$ cat config.mk
export PLATFORM = asap7
export DESIGN_NAME = frame_pixel_streamer
export DESIGN_NICKNAME = d
export VERILOG_FILES = /design/src/rtl/frame_pixel_streamer.sv
export SDC_FILE = /design/constraint.sdc
export NUM_CORES = 1
export LEC_CHECK = 0
export BUFFER_PORTS_ARGS = -buffer_cell BUFx2_ASAP7_75t_R
export CAP_MARGIN = 20
export CORE_MARGIN = 1.2
export CORE_UTILIZATION = 45
export CORNER = WC
export DETAILED_ROUTE_END_ITERATION = 16
export GPL_ROUTABILITY_DRIVEN = 1
export PLACE_DENSITY = 0.75
export RECOVER_POWER = 25
export SYNTH_ARGS = -nofsm -noshare
export SYNTH_HDL_FRONTEND = slang
export SYNTH_SLANG_ARGS = --single-unit
$ cat constraint.sdc
# times in ps, capacitances in fF
create_clock -name CLK_40 -period 1490 [get_ports CLK_40]
set_clock_uncertainty 5 [all_clocks]
set_input_delay 149 -clock CLK_40 [delete_from_list [all_inputs] [get_ports CLK_40]]
set_output_delay 149 -clock CLK_40 [all_outputs]
set_load 1 [all_outputs]
$ cat src/rtl/frame_pixel_streamer.sv
// frame_pixel_streamer
//
// Feeds the VGA output stage with upscaled 1-bit pixels read from a
// double-buffered frame memory. Each memory word holds WORD_W pixels,
// MSB = leftmost. Every stored pixel is repeated SCALE times along a line,
// and every stored row is repeated for SCALE lines. The memory image is
// H_AREA/SCALE x V_AREA/SCALE pixels.
//
// Optional feature macro: LINE_CHECK_EN. When it is defined, line_err flags
// lines whose active length is not H_AREA, and any active outside RUN.
// When it is undefined, line_err is tied low.
//
// Ports
//   CLK_40      in   pixel clock
//   reset       in   asynchronous, active-high
//   active      in   VGA visible-pixel strobe
//   frame_ready in   loader has a finished frame in bank ~bank_sel
//   rd_data     in   memory read data, valid 1 cycle after rd_en
//   rd_en       out  memory read strobe
//   rd_addr     out  {bank_sel, word offset}
//   bank_sel    out  bank being displayed
//   frame_ack   out  one-cycle pulse on a buffer swap
//   count_en    out  raster enable for the VGA stage (high in RUN)
//   pixel_color out  1 = white, zero-cycle relative to active
//   line_err    out  sticky line-length / stray-active error
module frame_pixel_streamer #(
  parameter int H_AREA        = 800,
  parameter int V_AREA        = 600,
  parameter int SCALE         = 4,
  parameter int WORD_W        = 8,
  // Derived; not meant to be overridden.
  parameter int WORDS_PER_ROW = H_AREA / (SCALE * WORD_W),
  parameter int ADDR_W        = $clog2(WORDS_PER_ROW * V_AREA / SCALE) + 1
) (
  input  logic              CLK_40,
  input  logic              reset,
  input  logic              active,
  input  logic              frame_ready,
  input  logic [WORD_W-1:0] rd_data,
  output logic              rd_en,
  output logic [ADDR_W-1:0] rd_addr,
  output logic              bank_sel,
  output logic              frame_ack,
  output logic              count_en,
  output logic              pixel_color,
  output logic              line_err
);

  localparam int ROWS  = V_AREA / SCALE;
  localparam int OFF_W = ADDR_W - 1;
  localparam int PX_W  = (SCALE > 1) ? $clog2(SCALE) : 1;
  localparam int BIT_W = (WORD_W > 1) ? $clog2(WORD_W) : 1;
  localparam int ROW_W = (ROWS > 1) ? $clog2(ROWS) : 1;

  typedef enum logic [1:0] {IDLE, PRIME, RUN} state_t;

  state_t            state, state_nx;
  logic [1:0]        pf;          // prefetch phase: 1 = word 0, 2 = word 1, 3 = last return
  logic              active_d;
  logic [PX_W-1:0]   px_rep;
  logic [BIT_W-1:0]  bit_idx;
  logic [PX_W-1:0]   ln_rep;
  logic [ROW_W-1:0]  row;
  logic [OFF_W-1:0]  row_base;
  logic [OFF_W-1:0]  word_ptr;    // offset of the most recently fetched word
  logic [OFF_W-1:0]  rd_off;
  logic              rd_to_shift;
  logic              rd_pend_p0;
  logic              rd_to_shift_p0;
  logic [WORD_W-1:0] shift;
  logic [WORD_W-1:0] hold;

  logic run, act_run, px_last, bit_last, ln_last, row_last;
  logic wrap, more_words, line_end, frame_end, start_prime, swap;
  logic pf_rd0, pf_rd1, wrap_rd;

  assign run         = (state == RUN);
  assign act_run     = active & run;
  assign px_last     = (px_rep == PX_W'(SCALE - 1));
  assign bit_last    = (bit_idx == BIT_W'(WORD_W - 1));
  assign ln_last     = (ln_rep == PX_W'(SCALE - 1));
  assign row_last    = (row == ROW_W'(ROWS - 1));
  assign wrap        = act_run & px_last & bit_last;
  // The last word of a row has nothing after it to prefetch.
  assign more_words  = ({1'b0, word_ptr} + (OFF_W + 1)'(1)) <
                       ({1'b0, row_base} + (OFF_W + 1)'(WORDS_PER_ROW));
  assign line_end    = run & active_d & ~active;
  assign frame_end   = line_end & ln_last & row_last;
  assign start_prime = (state == IDLE) & frame_ready;
  assign swap        = start_prime | (frame_end & frame_ready);
  assign pf_rd0      = (pf == 2'd1);
  // PRIME always reads two words; a line-end prefetch skips word 1 when a row is one word.
  assign pf_rd1      = (pf == 2'd2) & ((state == PRIME) | (WORDS_PER_ROW > 1));
  assign wrap_rd     = wrap & more_words;

  always_comb begin
    state_nx    = state;
    count_en    = 1'b0;
    rd_en       = 1'b0;
    rd_off      = '0;
    rd_to_shift = 1'b0;
    case (state)
      IDLE:    if (frame_ready) state_nx = PRIME;
      PRIME:   if (pf == 2'd3) state_nx = RUN;
      RUN:     count_en = 1'b1;
      default: state_nx = IDLE;
    endcase
    if (pf_rd0) begin
      rd_en       = 1'b1;
      rd_off      = row_base;
      rd_to_shift = 1'b1;
    end else if (pf_rd1) begin
      rd_en  = 1'b1;
      rd_off = row_base + OFF_W'(1);
    end else if (wrap_rd) begin
      rd_en  = 1'b1;
      rd_off = word_ptr + OFF_W'(1);
    end
  end

  assign rd_addr     = rd_en ? {bank_sel, rd_off} : '0;
  assign pixel_color = act_run & shift[WORD_W-1];

  always_ff @(posedge CLK_40 or posedge reset) begin
    if (reset) begin
      state          <= IDLE;
      pf             <= 2'd0;
      active_d       <= 1'b0;
      px_rep         <= '0;
      bit_idx        <= '0;
      ln_rep         <= '0;
      row            <= '0;
      row_base       <= '0;
      word_ptr       <= '0;
      bank_sel       <= 1'b0;
      frame_ack      <= 1'b0;
      rd_pend_p0     <= 1'b0;
      rd_to_shift_p0 <= 1'b0;
    end else begin
      state          <= state_nx;
      active_d       <= act_run;
      frame_ack      <= swap;
      bank_sel       <= bank_sel ^ swap;
      rd_pend_p0     <= rd_en;
      rd_to_shift_p0 <= rd_to_shift;

      if (start_prime || line_end) pf <= 2'd1;
      else if (pf != 2'd0)         pf <= pf + 2'd1;

      if (pf_rd0)       word_ptr <= row_base;
      else if (pf_rd1)  word_ptr <= row_base + OFF_W'(1);
      else if (wrap_rd) word_ptr <= word_ptr + OFF_W'(1);

      if (line_end) begin
        px_rep  <= '0;
        bit_idx <= '0;
        if (ln_last) begin
          ln_rep <= '0;
          if (row_last) begin
            row      <= '0;
            row_base <= '0;
          end else begin
            row      <= row + ROW_W'(1);
            row_base <= row_base + OFF_W'(WORDS_PER_ROW);
          end
        end else begin
          ln_rep <= ln_rep + PX_W'(1);
        end
      end else if (act_run) begin
        px_rep <= px_last ? '0 : px_rep + PX_W'(1);
        if (px_last) bit_idx <= bit_last ? '0 : bit_idx + BIT_W'(1);
      end
    end
  end

  // ---- p0 -> data: read returns land one cycle after the strobe ----
  always_ff @(posedge CLK_40) begin
    if (rd_pend_p0 && rd_to_shift_p0) shift <= rd_data;
    else if (wrap)                    shift <= hold;
    else if (act_run && px_last)      shift <= shift << 1;
    if (rd_pend_p0 && !rd_to_shift_p0) hold <= rd_data;
  end

`ifdef LINE_CHECK_EN
  localparam int CNT_W = $clog2(H_AREA + 2);
  logic [CNT_W-1:0] px_cnt;
  logic             line_err_r;

  always_ff @(posedge CLK_40 or posedge reset) begin
    if (reset) begin
      px_cnt     <= '0;
      line_err_r <= 1'b0;
    end else begin
      if (line_end) begin
        px_cnt <= '0;
        if (px_cnt != CNT_W'(H_AREA)) line_err_r <= 1'b1;
      end else if (act_run && px_cnt != CNT_W'(H_AREA + 1)) begin
        px_cnt <= px_cnt + CNT_W'(1);   // saturates one past H_AREA
      end
      if (active && !run) line_err_r <= 1'b1;
    end
  end

  assign line_err = line_err_r;
`else
  assign line_err = 1'b0;
`endif

endmodule

# Word level (Yosys, flattened, before mapping)
# Index checks and enable logic that the tools add are counted.
op_classes:
  addsub: 10
  n_lt_le_gt_ge: 1
  n_eq_ne: 11
  n_mux: 30
  n_bitwise: 15
  reduce_logical: 15
op_table:
  columns: ["cell", "n"]
  rows:
  - ["2-to-1 mux 12 bit", 7]
  - ["2-to-1 mux 8 bit", 4]
  - ["adder 12 x 1 -> 12 bit (second input constant)", 2]
  - ["2-to-1 mux 2 bit", 8]
  - ["adder 12 x 1 -> 13 bit (second input constant)", 1]
  - ["adder 12 x 5 -> 13 bit (second input constant)", 1]
  - ["less-than comparator 13 bit", 1]
  - ["2-to-1 mux 13 bit", 1]
  - ["adder 12 x 5 -> 12 bit (second input constant)", 1]
  - ["2-to-1 mux 3 bit", 4]
  - ["AND 1 bit", 11]
  - ["equality test 2 bit (second input constant)", 5]
  - ["adder 8 x 1 -> 8 bit (second input constant)", 1]
  - ["equality test 8 bit (second input constant)", 1]
  - ["nonzero test 2 bit", 4]
  - ["adder 2 x 1 -> 2 bit (second input constant)", 3]
  - ["one-hot mux 2 bit (3 select lines)", 1]
  - ["nonzero test 3 bit", 2]
  - ["2-to-1 mux 1 bit", 5]
  - ["equality test 2 x 1 -> 1 bit (second input constant)", 2]
  - ["AND reduction 2 bit", 2]
  - ["adder 3 x 1 -> 3 bit (second input constant)", 1]
  - ["equality test 3 bit (second input constant)", 1]
  - ["logical AND 1 bit", 3]
  - ["other kinds (9)", 10]
word_totals:
  reg_bits: 64

# Logic depth before layout (Yosys ltp)
# Gate-level depths: netlist of run 1.
depth:
  word_depth: 9
  ltp_mapped: 13
  depth_no_buf: 10

# Worst setup path before layout of run 1
# OpenSTA, ideal clock, no wires.
synth_path:
  kind: "input -> output"
  startpoint: "input port active"
  endpoint: "output port rd_addr[11]"
  arrival_time_ps: 634.9
  path_slack_ps: 701.1
  cell_stages: 12
  path_cell_list: "INVx1 OR3x1 OR3x1 BUFx3 OR4x1 BUFx3 AO21x1 AO221x1 OA31x2 BUFx6f BUFx2 NOR2x1"
synth_via:
  elab_chain_len: 8
  word_cells_on_any_way: 11
  classes_between: "7 x mux; 4 x bitwise"
synth_rtl:
  columns: ["element", "line", "text"]
  rows:
  - ["from (decl)", "37", "input logic active,"]
  - ["AND 1 bit (*)", "78", "assign act_run = active & run;"]
  - ["AND 1 bit (*) (2 in a row)", "83", "assign wrap = act_run & px_last & bit_last;"]
  - ["AND 1 bit (*)", "94", "assign wrap_rd = wrap & more_words;"]
  - ["2-to-1 mux 12 bit or 2-to-1 mux 1 bit (tied branches)", "115", "end else if (wrap_rd) begin"]
  - ["2-to-1 mux 12 bit or 2-to-1 mux 1 bit (tied branches)", "112", "end else if (pf_rd1) begin"]
  - ["2-to-1 mux 12 bit or 2-to-1 mux 1 bit (tied branches)", "108", "if (pf_rd0) begin"]
  - ["2-to-1 mux 13 bit (*)", "121", "assign rd_addr = rd_en ? {bank_sel, rd_off} : '0;"]
  - ["to (decl)", "41", "output logic [ADDR_W-1:0] rd_addr,"]
# Mark *: on every way between the ends. The rest lies on a longest branch, timed or not.

# Worst setup path after layout of run 1
layout_path:
  startpoint: "register word_ptr[0]"
  endpoint: "output port rd_addr[3]"
layout_via:
  elab_chain_len: 7
  word_cells_on_any_way: 11
  classes_between: "2 x add/sub; 1 x order compare; 7 x mux; 1 x bitwise"
layout_rtl:
  columns: ["element", "line", "text"]
  rows:
  - ["from (decl)", "65", "logic [OFF_W-1:0] word_ptr;"]
  - ["from (signal assigned)", "150", "if (pf_rd0) word_ptr <= row_base;"]
  - ["from (signal assigned)", "151", "else if (pf_rd1) word_ptr <= row_base + OFF_W'(1);"]
  - ["from (signal assigned)", "152", "else if (wrap_rd) word_ptr <= word_ptr + OFF_W'(1);"]
  - ["adder 12 x 1 -> 13 bit", "85", "assign more_words = ({1'b0, word_ptr} + (OFF_W + 1)'(1)) <"]
  - ["less-than comparator 13 bit", "85", null]
  - ["AND 1 bit", "94", null]
  - ["2-to-1 mux 12 bit or 2-to-1 mux 1 bit (tied branches)", "115", null]
  - ["2-to-1 mux 12 bit or 2-to-1 mux 1 bit (tied branches)", "112", null]
  - ["2-to-1 mux 12 bit or 2-to-1 mux 1 bit (tied branches)", "108", null]
  - ["2-to-1 mux 13 bit (*)", "121", null]
# Marked as above.

==> impl_metrics.py, run 1 <==
metrics = {
    "clock_tree": {
        "hold_buffers": 0,
        "clock_sinks": 64,
        "numCtsBuffers": 9,
        "cts_setup_buffers": 0,
        "clk_latency_ps": 94,
        "ctsResizeCount": 0,
        "cts_tree": "built",
        "cts-root-buf": "BUFx4",
        "cts.htree.levels": 3,
        "clk_pin_slew_ps": 34,
        "cts_buffer_depth": 2,
    },
    "detailed_routing": {
        "routed_wl_mm": 1.18,
        "drt_iter0_drc": 118,
        "avgRoutedWirePerCell_um": 1.89,
        "vias": 4425,
        "vias_per_cell": 7.09,
        "drtPass1Iterations": 4,
        "ant_nets": 0,
        "drc": 0,
    },
    "layout": {
        "utilization_pct": 50.5,
        "nNetsFinal": 545,
        "area_growth_pct": 9.12,
        "drive_gt1_share_pct": 29.7,
        "antenna_cells": 0,
    },
    "die": {
        "io-pin-count": 31,
        "die_x_um": 14.3,
        "dieArea_um2": 204,
        "fp.dieH_um": 14.3,
        "initial_core_util_pct": 46.2,
        "coreArea_um2": 137,
        "row_count": 43,
    },
    "outcome": {
        "status": "complete, but fails checks",
        "violations": "max-slew violations",
    },
    "worst_setup_path": {
        "arrival_ps": 927,
        "reg2reg_to": "word_ptr[3]",
        "crit_type": "flop to primary output",
        "cp-start-kind": "flop",
        "slowest_stage": "DFFASRHQNx1",
        "critical_path_buf_inv_count": 2,
        "worstReg2RegStart": "word_ptr[0]",
        "rrSetupSlack_ps": 641,
        "reg2reg_depth": 10,
        "worstPathRequired_ps": 1336,
        "cp.depth": 10,
        "endpoint_kind": "primary output",
        "crit_fanout": 20,
        "crit_family": "simple AND/OR/NAND/NOR gates",
        "startpoint": "word_ptr[0]",
        "crit_chain": "OR4x1 -> OR4x1 -> XOR2x2 -> XOR2x2 -> AND3x1 -> AND5x1 -> OA31x2 -> INVx2 -> OA211x2 -> BUFx2",
        "cp-endpoint": "rd_addr[3]",
        "cpPeakStageDelay_ps": 145,
    },
    "global_routing": {
        "grt_use_m3_pct": 14.8,
        "grt_max_degree": 30,
        "gr-usage-m2_pct": 16.2,
        "busiest_layer": "M2",
        "m4_usage_pct": 2.09,
        "first_global_vias": 4081,
        "grt_overflow": 0,
        "grt_use_total_pct": 7.27,
        "grt_pass1_wl_mm": 1.96,
    },
    "pwr": {
        "peakVddDrop_mv": 0.956,
        "seqPwrFrac_pct": 34.2,
        "p_sw_share_pct": 38.5,
        "p_switching_uw": 80.5,
        "intPower_uw": 128,
        "p_leak_nw": 689,
        "clockPowerShare_pct": 15.1,
        "power_frac_comb_pct": 50.7,
        "power.density_nw_per_um2": 3020,
        "power_uw": 209,
    },
    "synthesis": {
        "seq_area_frac_synth_pct": 36.0,
        "synthTopCellsByArea": "DFFASRHQNx1, DFFHQNx1, AO21x1, NOR2x1, AND2x2",
        "post_synth.cell_area_avg_um2": 0.133,
        "syn_inst": 478,
        "synth_top_area_cell": "DFFASRHQNx1",
        "synth.distinct_cells": 41,
        "synth_common_cells": "AO21x1, DFFASRHQNx1, INVx1, NOR2x1, AND2x2",
        "synth.top_cell.area_share_pct": 28.7,
        "yosysWarnings": 1,
        "synth_ff_type": "DFFASRHQNx1",
        "ys_ff_latch": 64,
        "async_reset_ff_share_pct": 75.0,
        "syn-cell-area_um2": 63.5,
    },
    "placement": {
        "pre_cts_ws_ps": 520,
        "gp_congestion": 0.575,
        "dp_hpwl_um": 879,
        "io_buffers": 29,
    },
    "sta": {
        "setup_viol": 0,
        "maxSlewHeadroom_pct": -20.0,
        "rsz0062_at_grt": "false",
        "worstMarginPinSlew_ps": 384,
        "fin_ws_ps": 409,
        "timing.final.crit_share_pct": 72.5,
        "totalNegativeSetupSlack_ps": 0,
        "slew_viol_final": 30,
        "finalHoldViolCount": 0,
        "achievable-frequency_ghz": 0.925,
        "min_period_ps": 1081,
    },
    "worst_hold_path": {
        "hold_path.startpoint": "shift[2]",
        "hp-class": "flop to flop",
    },
    "flow_run": {
        "maxCapViolCount": 0,
    },
}
## flip-flops by register name (all words and copies together), names as in the netlist, 2 cells and up
name and flops:
word_ptr 12, hold 8, state 2, px_rep 2, shift 8, row 8, row_base 12, ln_rep 2
bit_idx 3, pf 2
## layout make-up
cell class	count	area, um2
Fill cell	707	68.0
Multi-Input combinational cell	334	35.7
Sequential cell	64	22.9
Tap cell	86	2.51
Timing Repair Buffer	30	2.19
Tie cell	49	2.14
Inverter	45	1.98
Clock buffer	12	1.55
Clock inverter	4	0.321
## cells by family after synthesis
family,count (synthesis),synth area share [%]
buffers and inverters,78,7.58
other,2,0.138
AOI/OAI and AO/OA,145,25.7
and+or+nand+nor,156,22.3
xor gates and xnor gates,31,7.92
DFF,64,36.0
adders and majority gates,2,0.413
## metal layers
metal	up-vias	wire (um)
M7	-	0
M2	2468	449
M3	228	604
M6	0	0
M5	0	36
M1	1696	-
M4	33	90
## how the worst min path moves through the flow
stage                end  slack, ps  cells past startpoint
2_1_floorplan   shift[1]         70                      1
3_3_place_gp    shift[3]         72                      1
3_5_place_dp    shift[1]         72                      1
4_1_cts         shift[1]         72                      1
5_1_grt        frame_ack         71                      2
6_report        shift[2]         72                      1
## power groups by stage
stage | sequential, mW | clock (mW) | combinational (mW)
after floorplan | 0.0662 | 0 | 0.100
after global placement | 0.0726 | 0 | 0.105
after detailed placement | 0.0727 | 0 | 0.106
after CTS | 0.0716 | 0.0321 | 0.106
after global routing | 0.0727 | 0.0334 | 0.112
final | 0.0716 | 0.0317 | 0.106
## stage by stage
| stage | std cells | hold slack, ps | area [um2] |
|---|---|---|---|
| after floorplan | 525 | 69.5 | 65.6 |
| after global placement | 608 | 71.6 | 67.4 |
| after detailed placement | 608 | 72.2 | 67.4 |
| after CTS | 624 | 72.4 | 69.3 |
| after global routing | 624 | 71.2 | 69.3 |
| final | 624 | 72.4 | 69.3 |
## cell usage in the layout, fill, tap and decap left out, drive strengths merged, types with 20 or more instances in the layout
cell type  count
AO21          50
INV           49
DFFASRHQN     48
TIEHI         48
BUF           42
NOR2          32
AND2          30
NAND2         28
OA21          22
XNOR2         20
(Power assumes the default switching activity.)
==> inputs of run 2 (changes only) <==
Settings changed: ABC_AREA set to 1, PLACE_DENSITY 0.75 to 0.77.
Clock period 1490 ps to 970 ps, I/O delays scaled along.
==> run 2 against run 1 <==
The run now ends clean. Register-to-register slack worse by 390 ps. Critical path depth is 6 higher. Global-route usage fell by 0.098 points. Sequential cell count did not move. Sequential share of layout area decreased by 2.1 points. Critical endpoint is now rd_addr[0]. Largest power group unchanged.
==> impl_metrics.py, run 2 <==
metrics = {
    "worst_setup_path": {
        "endpoint_kind": "primary output",
        "crit_type": "flop to primary output",
        "crit_family": "simple AND/OR/NAND/NOR gates",
        "worstPathRequired_ps": 868,
        "crit_fanout": 14,
        "critical_path_buf_inv_count": 5,
        "cp-start-kind": "flop",
        "rrSetupSlack_ps": 250,
        "arrival_ps": 797,
        "crit_path_frequent_cell": "NOR2x1",
        "crit_chain": "NOR2x2 -> AOI21x1 -> NOR2x1 -> INVx1 -> AND2x2 -> INVx1 -> NAND2x1 -> NAND2x1 -> NOR2x1 -> NAND3x1 -> NOR2x1 -> OAI21x1 -> BUFx3 -> NAND2x2 -> INVx2 -> BUFx2",
        "cpPeakStageDelay_ps": 139,
        "slowest_stage": "DFFASRHQNx1",
    },
    "synthesis": {
        "synthTopCellsByArea": "DFFASRHQNx1, NAND2x1, NOR2x1, DFFHQNx1, XOR2x2",
        "ys_ff_latch": 64,
        "synth_common_cells": "INVx1, NAND2x1, NOR2x1, DFFASRHQNx1, AO21x1",
        "synth.distinct_cells": 36,
        "syn-cell-area_um2": 66.4,
        "synth_most_common_cell": "INVx1",
        "seq_area_frac_synth_pct": 34.4,
        "synth_top_area_cell": "DFFASRHQNx1",
        "syn_inst": 529,
        "post_synth.cell_area_avg_um2": 0.126,
        "yosysWarnings": 1,
        "async_reset_ff_share_pct": 75.0,
        "synth_ff_type": "DFFASRHQNx1",
        "synth.top_cell.area_share_pct": 27.4,
    },
    "placement": {
        "io_buffers": 29,
        "dp_hpwl_um": 916,
        "gp_congestion": 0.543,
        "placed_area_um2": 71.8,
        "place_inst": 678,
    },
    "pwr": {
        "power_uw": 287,
        "power.density_nw_per_um2": 3890,
        "p_leak_nw": 786,
        "peakVddDrop_mv": 1.15,
    },
    "clock_tree": {
        "cts-root-buf": "BUFx4",
        "cts.htree.levels": 3,
        "clk_pin_slew_ps": 36,
        "clock_sinks": 64,
        "cts_buffer_depth": 2,
        "cts_tree": "built",
        "numCtsBuffers": 9,
        "clk_latency_ps": 94,
    },
    "die": {
        "coreArea_um2": 144,
        "io-pin-count": 31,
        "dieArea_um2": 212,
        "die_x_um": 14.5,
        "row_count": 44,
        "initial_core_util_pct": 46.2,
        "fp.dieH_um": 14.5,
    },
    "detailed_routing": {
        "vias_per_cell": 6.47,
        "drt_iter0_drc": 91,
        "avgRoutedWirePerCell_um": 1.69,
        "drc": 0,
        "ant_nets": 0,
        "routed_wl_mm": 1.18,
        "vias": 4489,
        "drtPass1Iterations": 3,
    },
    "flow_run": {
        "maxCapViolCount": 0,
    },
    "layout": {
        "reg_top3": "row_base x12, word_ptr x12",
        "nNetsFinal": 613,
        "fill_cells": 753,
        "stdcell_area_um2": 73.9,
        "area_growth_pct": 11.3,
        "stdcell_count": 694,
        "final_cell_mix": "INVx1, NAND2x1, NOR2x1, DFFASRHQNx1, TIEHIx1",
        "drive_gt1_share_pct": 22.3,
        "layout_commonest_cell": "INVx1",
        "antenna_cells": 0,
    },
    "sta": {
        "rsz0062_at_grt": "false",
        "finalHoldViolCount": 0,
        "slew_viol_final": 0,
        "whs_ps": 28.2,
        "totalNegativeSetupSlack_ps": 0,
        "setup_viol": 0,
        "worstMarginPinSlew_ps": 285,
        "maxSlewHeadroom_pct": 11.1,
        "min_period_ps": 899,
        "timing.final.crit_share_pct": 92.7,
        "achievable-frequency_ghz": 1.11,
    },
    "global_routing": {
        "grt_max_degree": 30,
        "grt_use_total_pct": 7.17,
        "grt_pass1_wl_mm": 1.98,
        "first_global_vias": 4330,
        "grt_overflow": 0,
    },
    "outcome": {
        "status": "finished clean",
    },
    "worst_hold_path": {
        "hp-class": "primary input to flop",
    },
}
[run 2: changes by cell type after synthesis, sizes merged, moves of 11 or more]
cell	change
AND2	-20
AO21	-15
AOI21	+16
BUF	-15
INV	+52
NAND2	+55
NOR2	+31
OA211	-13
OR2	-11
OR3	-14
XNOR2	-20
XOR2	+15
[run 2: worst register-to-register path: stages, from the launching register on]
cell	delay, ps
DFFASRHQNx1	139
NOR2x2	50
AOI21x1	66
NOR3x1	66
AOI21x1	56
NOR2x1	32
NOR2x1	23
NAND2x1	23
NOR2x1	32
AOI21x1	23
AOI21x1	33
BUFx2	83
NAND2x1	40
NAND2x2	22
[run 2: logic make-up after synthesis]
kind of cell / after synthesis / share of synthesized area (%)
AND/OR/NAND/NOR: 194 / 28.7
flip-flops: 64 / 34.4
XOR/XNOR: 26 / 6.28
other: 2 / 0.132
AO/OA/AOI/OAI: 128 / 21.4
buffers and inverters: 115 / 9.03
[run 2: metrics by stage]
step,worst slack [ps],util [%]
floorplan,299,-
global placement,168,49.9
detailed placement,147,49.9
CTS,38.2,51.4
global route,31.6,51.4
finish,71.2,51.4
[run 2: final cells by class]
cell class | count | area [um2] | area share [%]
Tie cell | 49 | 2.14 | 2.90
Sequential cell | 64 | 22.9 | 30.9
Clock buffer | 10 | 1.36 | 1.83
Multi-Input combinational cell | 348 | 37.5 | 50.7
Inverter | 97 | 4.39 | 5.94
Tap cell | 88 | 2.57 | 3.47
Clock inverter | 6 | 0.787 | 1.07
Timing Repair Buffer | 32 | 2.35 | 3.18
[run 2: repair_timing]
item	4_1_cts	5_1_grt
hold buffers	0	0
resized for setup	0	1
setup endpoints to repair	0	3
setup buffers	0	0
[run 2: where the power goes]
part,internal (mW),switching (mW)
Clock,0.0241,0.0264
Combinational,0.0615,0.0828
Sequential,0.0766,0.0153
Total,0.162,0.124
[run 2: final timing paths]
check / depth (start not counted) / startpoint / to
setup / recovery: 16 / row_base[0] / rd_addr[0]
hold / removal: 2 / active / active_d
setup reg to reg: 13 / row_base[0] / word_ptr[0]
hold reg to reg: 1 / shift[6] / shift[6]
max in group asynchronous: 3 / reset / word_ptr[5]
min in group asynchronous: 2 / reset / pf[1]
[run 2: routing by layer]
layer | GRT usage (%) | routed length (um)
M2 | 15.0 | 423
M3 | 15.2 | 629
M4 | 1.72 | 77
M5 | 2.81 | 45
M6 | 0 | 0
M7 | 0 | 0
==> inputs of run 3 (changes only) <==
Settings changed: PLACE_DENSITY 0.77 to 0.63.
==> run 3 against run 2 <==
The run now ends with max-slew violations unresolved. Combinational power about the same. Sequential cell count unchanged. Wire length up 1.4%. Register-to-register slack better by 2 ps. Maximum frequency up 0.44%. Worst setup slack better by 4.0 ps. Largest cell class unchanged. Clock-buffer cell count up 2. Global-route usage up 0.11 points. Sequential share of layout area down 0.055 points.
==> impl_metrics.py, run 3 (synthesized netlist as in run 2, its figures left out) <==
metrics = {
    "layout": {
        "antenna_cells": 0,
        "drive_gt1_share_pct": 22.3,
        "reg_top3": "row_base x12, word_ptr x12",
        "layout_commonest_cell": "INVx1",
        "nNetsFinal": 613,
        "area_growth_pct": 11.5,
        "stdcell_area_um2": 74.0,
        "final_cell_mix": "INVx1, NAND2x1, NOR2x1, DFFASRHQNx1, TIEHIx1",
        "fill_cells": 780,
    },
    "detailed_routing": {
        "vias": 4490,
        "avgRoutedWirePerCell_um": 1.72,
        "ant_nets": 0,
        "wl_m2_um": 477,
        "routed_wl_mm": 1.19,
        "drtPass1Iterations": 4,
        "wl_m4_um": 78,
        "drc": 0,
        "dr_wl_m3_um": 604,
        "vias_per_cell": 6.47,
        "drt_iter0_drc": 68,
    },
    "die": {
        "io-pin-count": 31,
        "row_count": 44,
        "initial_core_util_pct": 46.2,
        "coreArea_um2": 144,
        "fp.dieH_um": 14.5,
        "dieArea_um2": 212,
        "die_x_um": 14.5,
    },
    "placement": {
        "placed_area_um2": 71.8,
        "dp_hpwl_um": 909,
        "gp_congestion": 0.551,
        "io_buffers": 29,
    },
    "outcome": {
        "status": "complete, but fails checks",
        "violations": "max-slew violations",
    },
    "sta": {
        "min_period_ps": 895,
        "rsz0062_at_grt": "false",
        "whs_ps": 28.5,
        "timing.final.crit_share_pct": 92.3,
        "finalHoldViolCount": 0,
        "worstMarginPinSlew_ps": 323,
        "slew_viol_final": 26,
        "totalNegativeSetupSlack_ps": 0,
        "setup_viol": 0,
        "maxSlewHeadroom_pct": -1.00,
        "achievable-frequency_ghz": 1.12,
    },
    "worst_setup_path": {
        "rrSetupSlack_ps": 253,
        "endpoint_kind": "primary output",
        "crit_fanout": 14,
        "startpoint": "row_base[0]",
        "arrival_ps": 793,
        "crit_type": "flop to primary output",
        "worstPathRequired_ps": 868,
        "cp-start-kind": "flop",
        "worstReg2RegStart": "row_base[0]",
    },
    "clock_tree": {
        "clk_pin_slew_ps": 36,
        "clk_latency_ps": 94,
        "numCtsBuffers": 9,
        "cts-root-buf": "BUFx4",
        "cts.htree.levels": 3,
        "cts_buffer_depth": 2,
        "clock_sinks": 64,
        "cts_tree": "built",
    },
    "global_routing": {
        "grt_use_total_pct": 7.28,
        "grt_max_degree": 26,
        "grt_overflow": 0,
        "grt_pass1_wl_mm": 1.99,
        "first_global_vias": 4302,
    },
    "worst_hold_path": {
        "hold_path.startpoint": "active",
        "hp-class": "primary input to flop",
    },
    "flow_run": {
        "maxCapViolCount": 0,
    },
    "pwr": {
        "peakVddDrop_mv": 0.868,
        "power.density_nw_per_um2": 3980,
        "p_leak_nw": 794,
        "power_uw": 295,
    },
}
==> run 3: path summary, 6_finish.rpt <==
check                               to  depth (start not counted)
hold reg to reg               shift[3]                          1
max in group asynchronous  word_ptr[4]                          3
hold / removal                active_d                          2
setup reg to reg           word_ptr[0]                         13
setup / recovery            rd_addr[1]                         14
min in group asynchronous     active_d                          2
==> run 3: layout make-up <==
type                            instances  area [um2]  share of cell area [%]
Sequential cell                        64        22.9                    30.9
Tie cell                               49        2.14                    2.89
Inverter                               97        4.39                    5.93
Tap cell                               88        2.57                    3.47
Clock buffer                           12        1.91                    2.58
Clock inverter                          4       0.365                   0.492
Multi-Input combinational cell        348        37.5                    50.6
Timing Repair Buffer                   32        2.35                    3.17
==> run 3: report_power, final <==
group	internal, mW	leakage, nW	switching [mW]	total, mW
registers	0.0766	153	0.0151	0.0918
clock network	0.0325	42.6	0.0255	0.0581
logic	0.0615	599	0.0829	0.145
==> run 3: repair_timing <==
item,in CTS,in global routing
endpoints found under the setup margin,0,11
resized for setup,0,1
setup buffers,0,0
hold endpoints to repair,0,0
hold buffers,0,0
==> run 3: per-layer routing <==
layer / vias to the layer above / track usage, % / share of wire, %
M7: - / 0 / 0
M6: 0 / 0 / 0
M5: 0 / 2.34 / 2.8
M4: 33 / 1.83 / 6.5
M3: 189 / 14.7 / 51
M2: 2496 / 16.5 / 40
M1: 1772 / - / -
==> run 3: worst max-delay path, stage by stage, from the launching register on <==
cell         delay (ps)
DFFASRHQNx1         138
NOR2x2               49
AOI21x1              65
NOR3x1               63
AOI21x1              54
INVx2                30
AOI21x1              22
NOR2x1               33
NAND2x2              29
NOR2x1               23
OAI21x1              20
BUFx3                79
NAND2x2              37
INVx2                16
BUFx2                28
==> run 3: metrics by stage <==
step	std cells	worst slack (ps)	util, %
floorplan	576	299	-
global placement	678	160	49.9
detailed placement	678	149	49.9
CTS	694	36.7	51.5
global route	694	24.5	51.5
finish	694	75.1	51.5
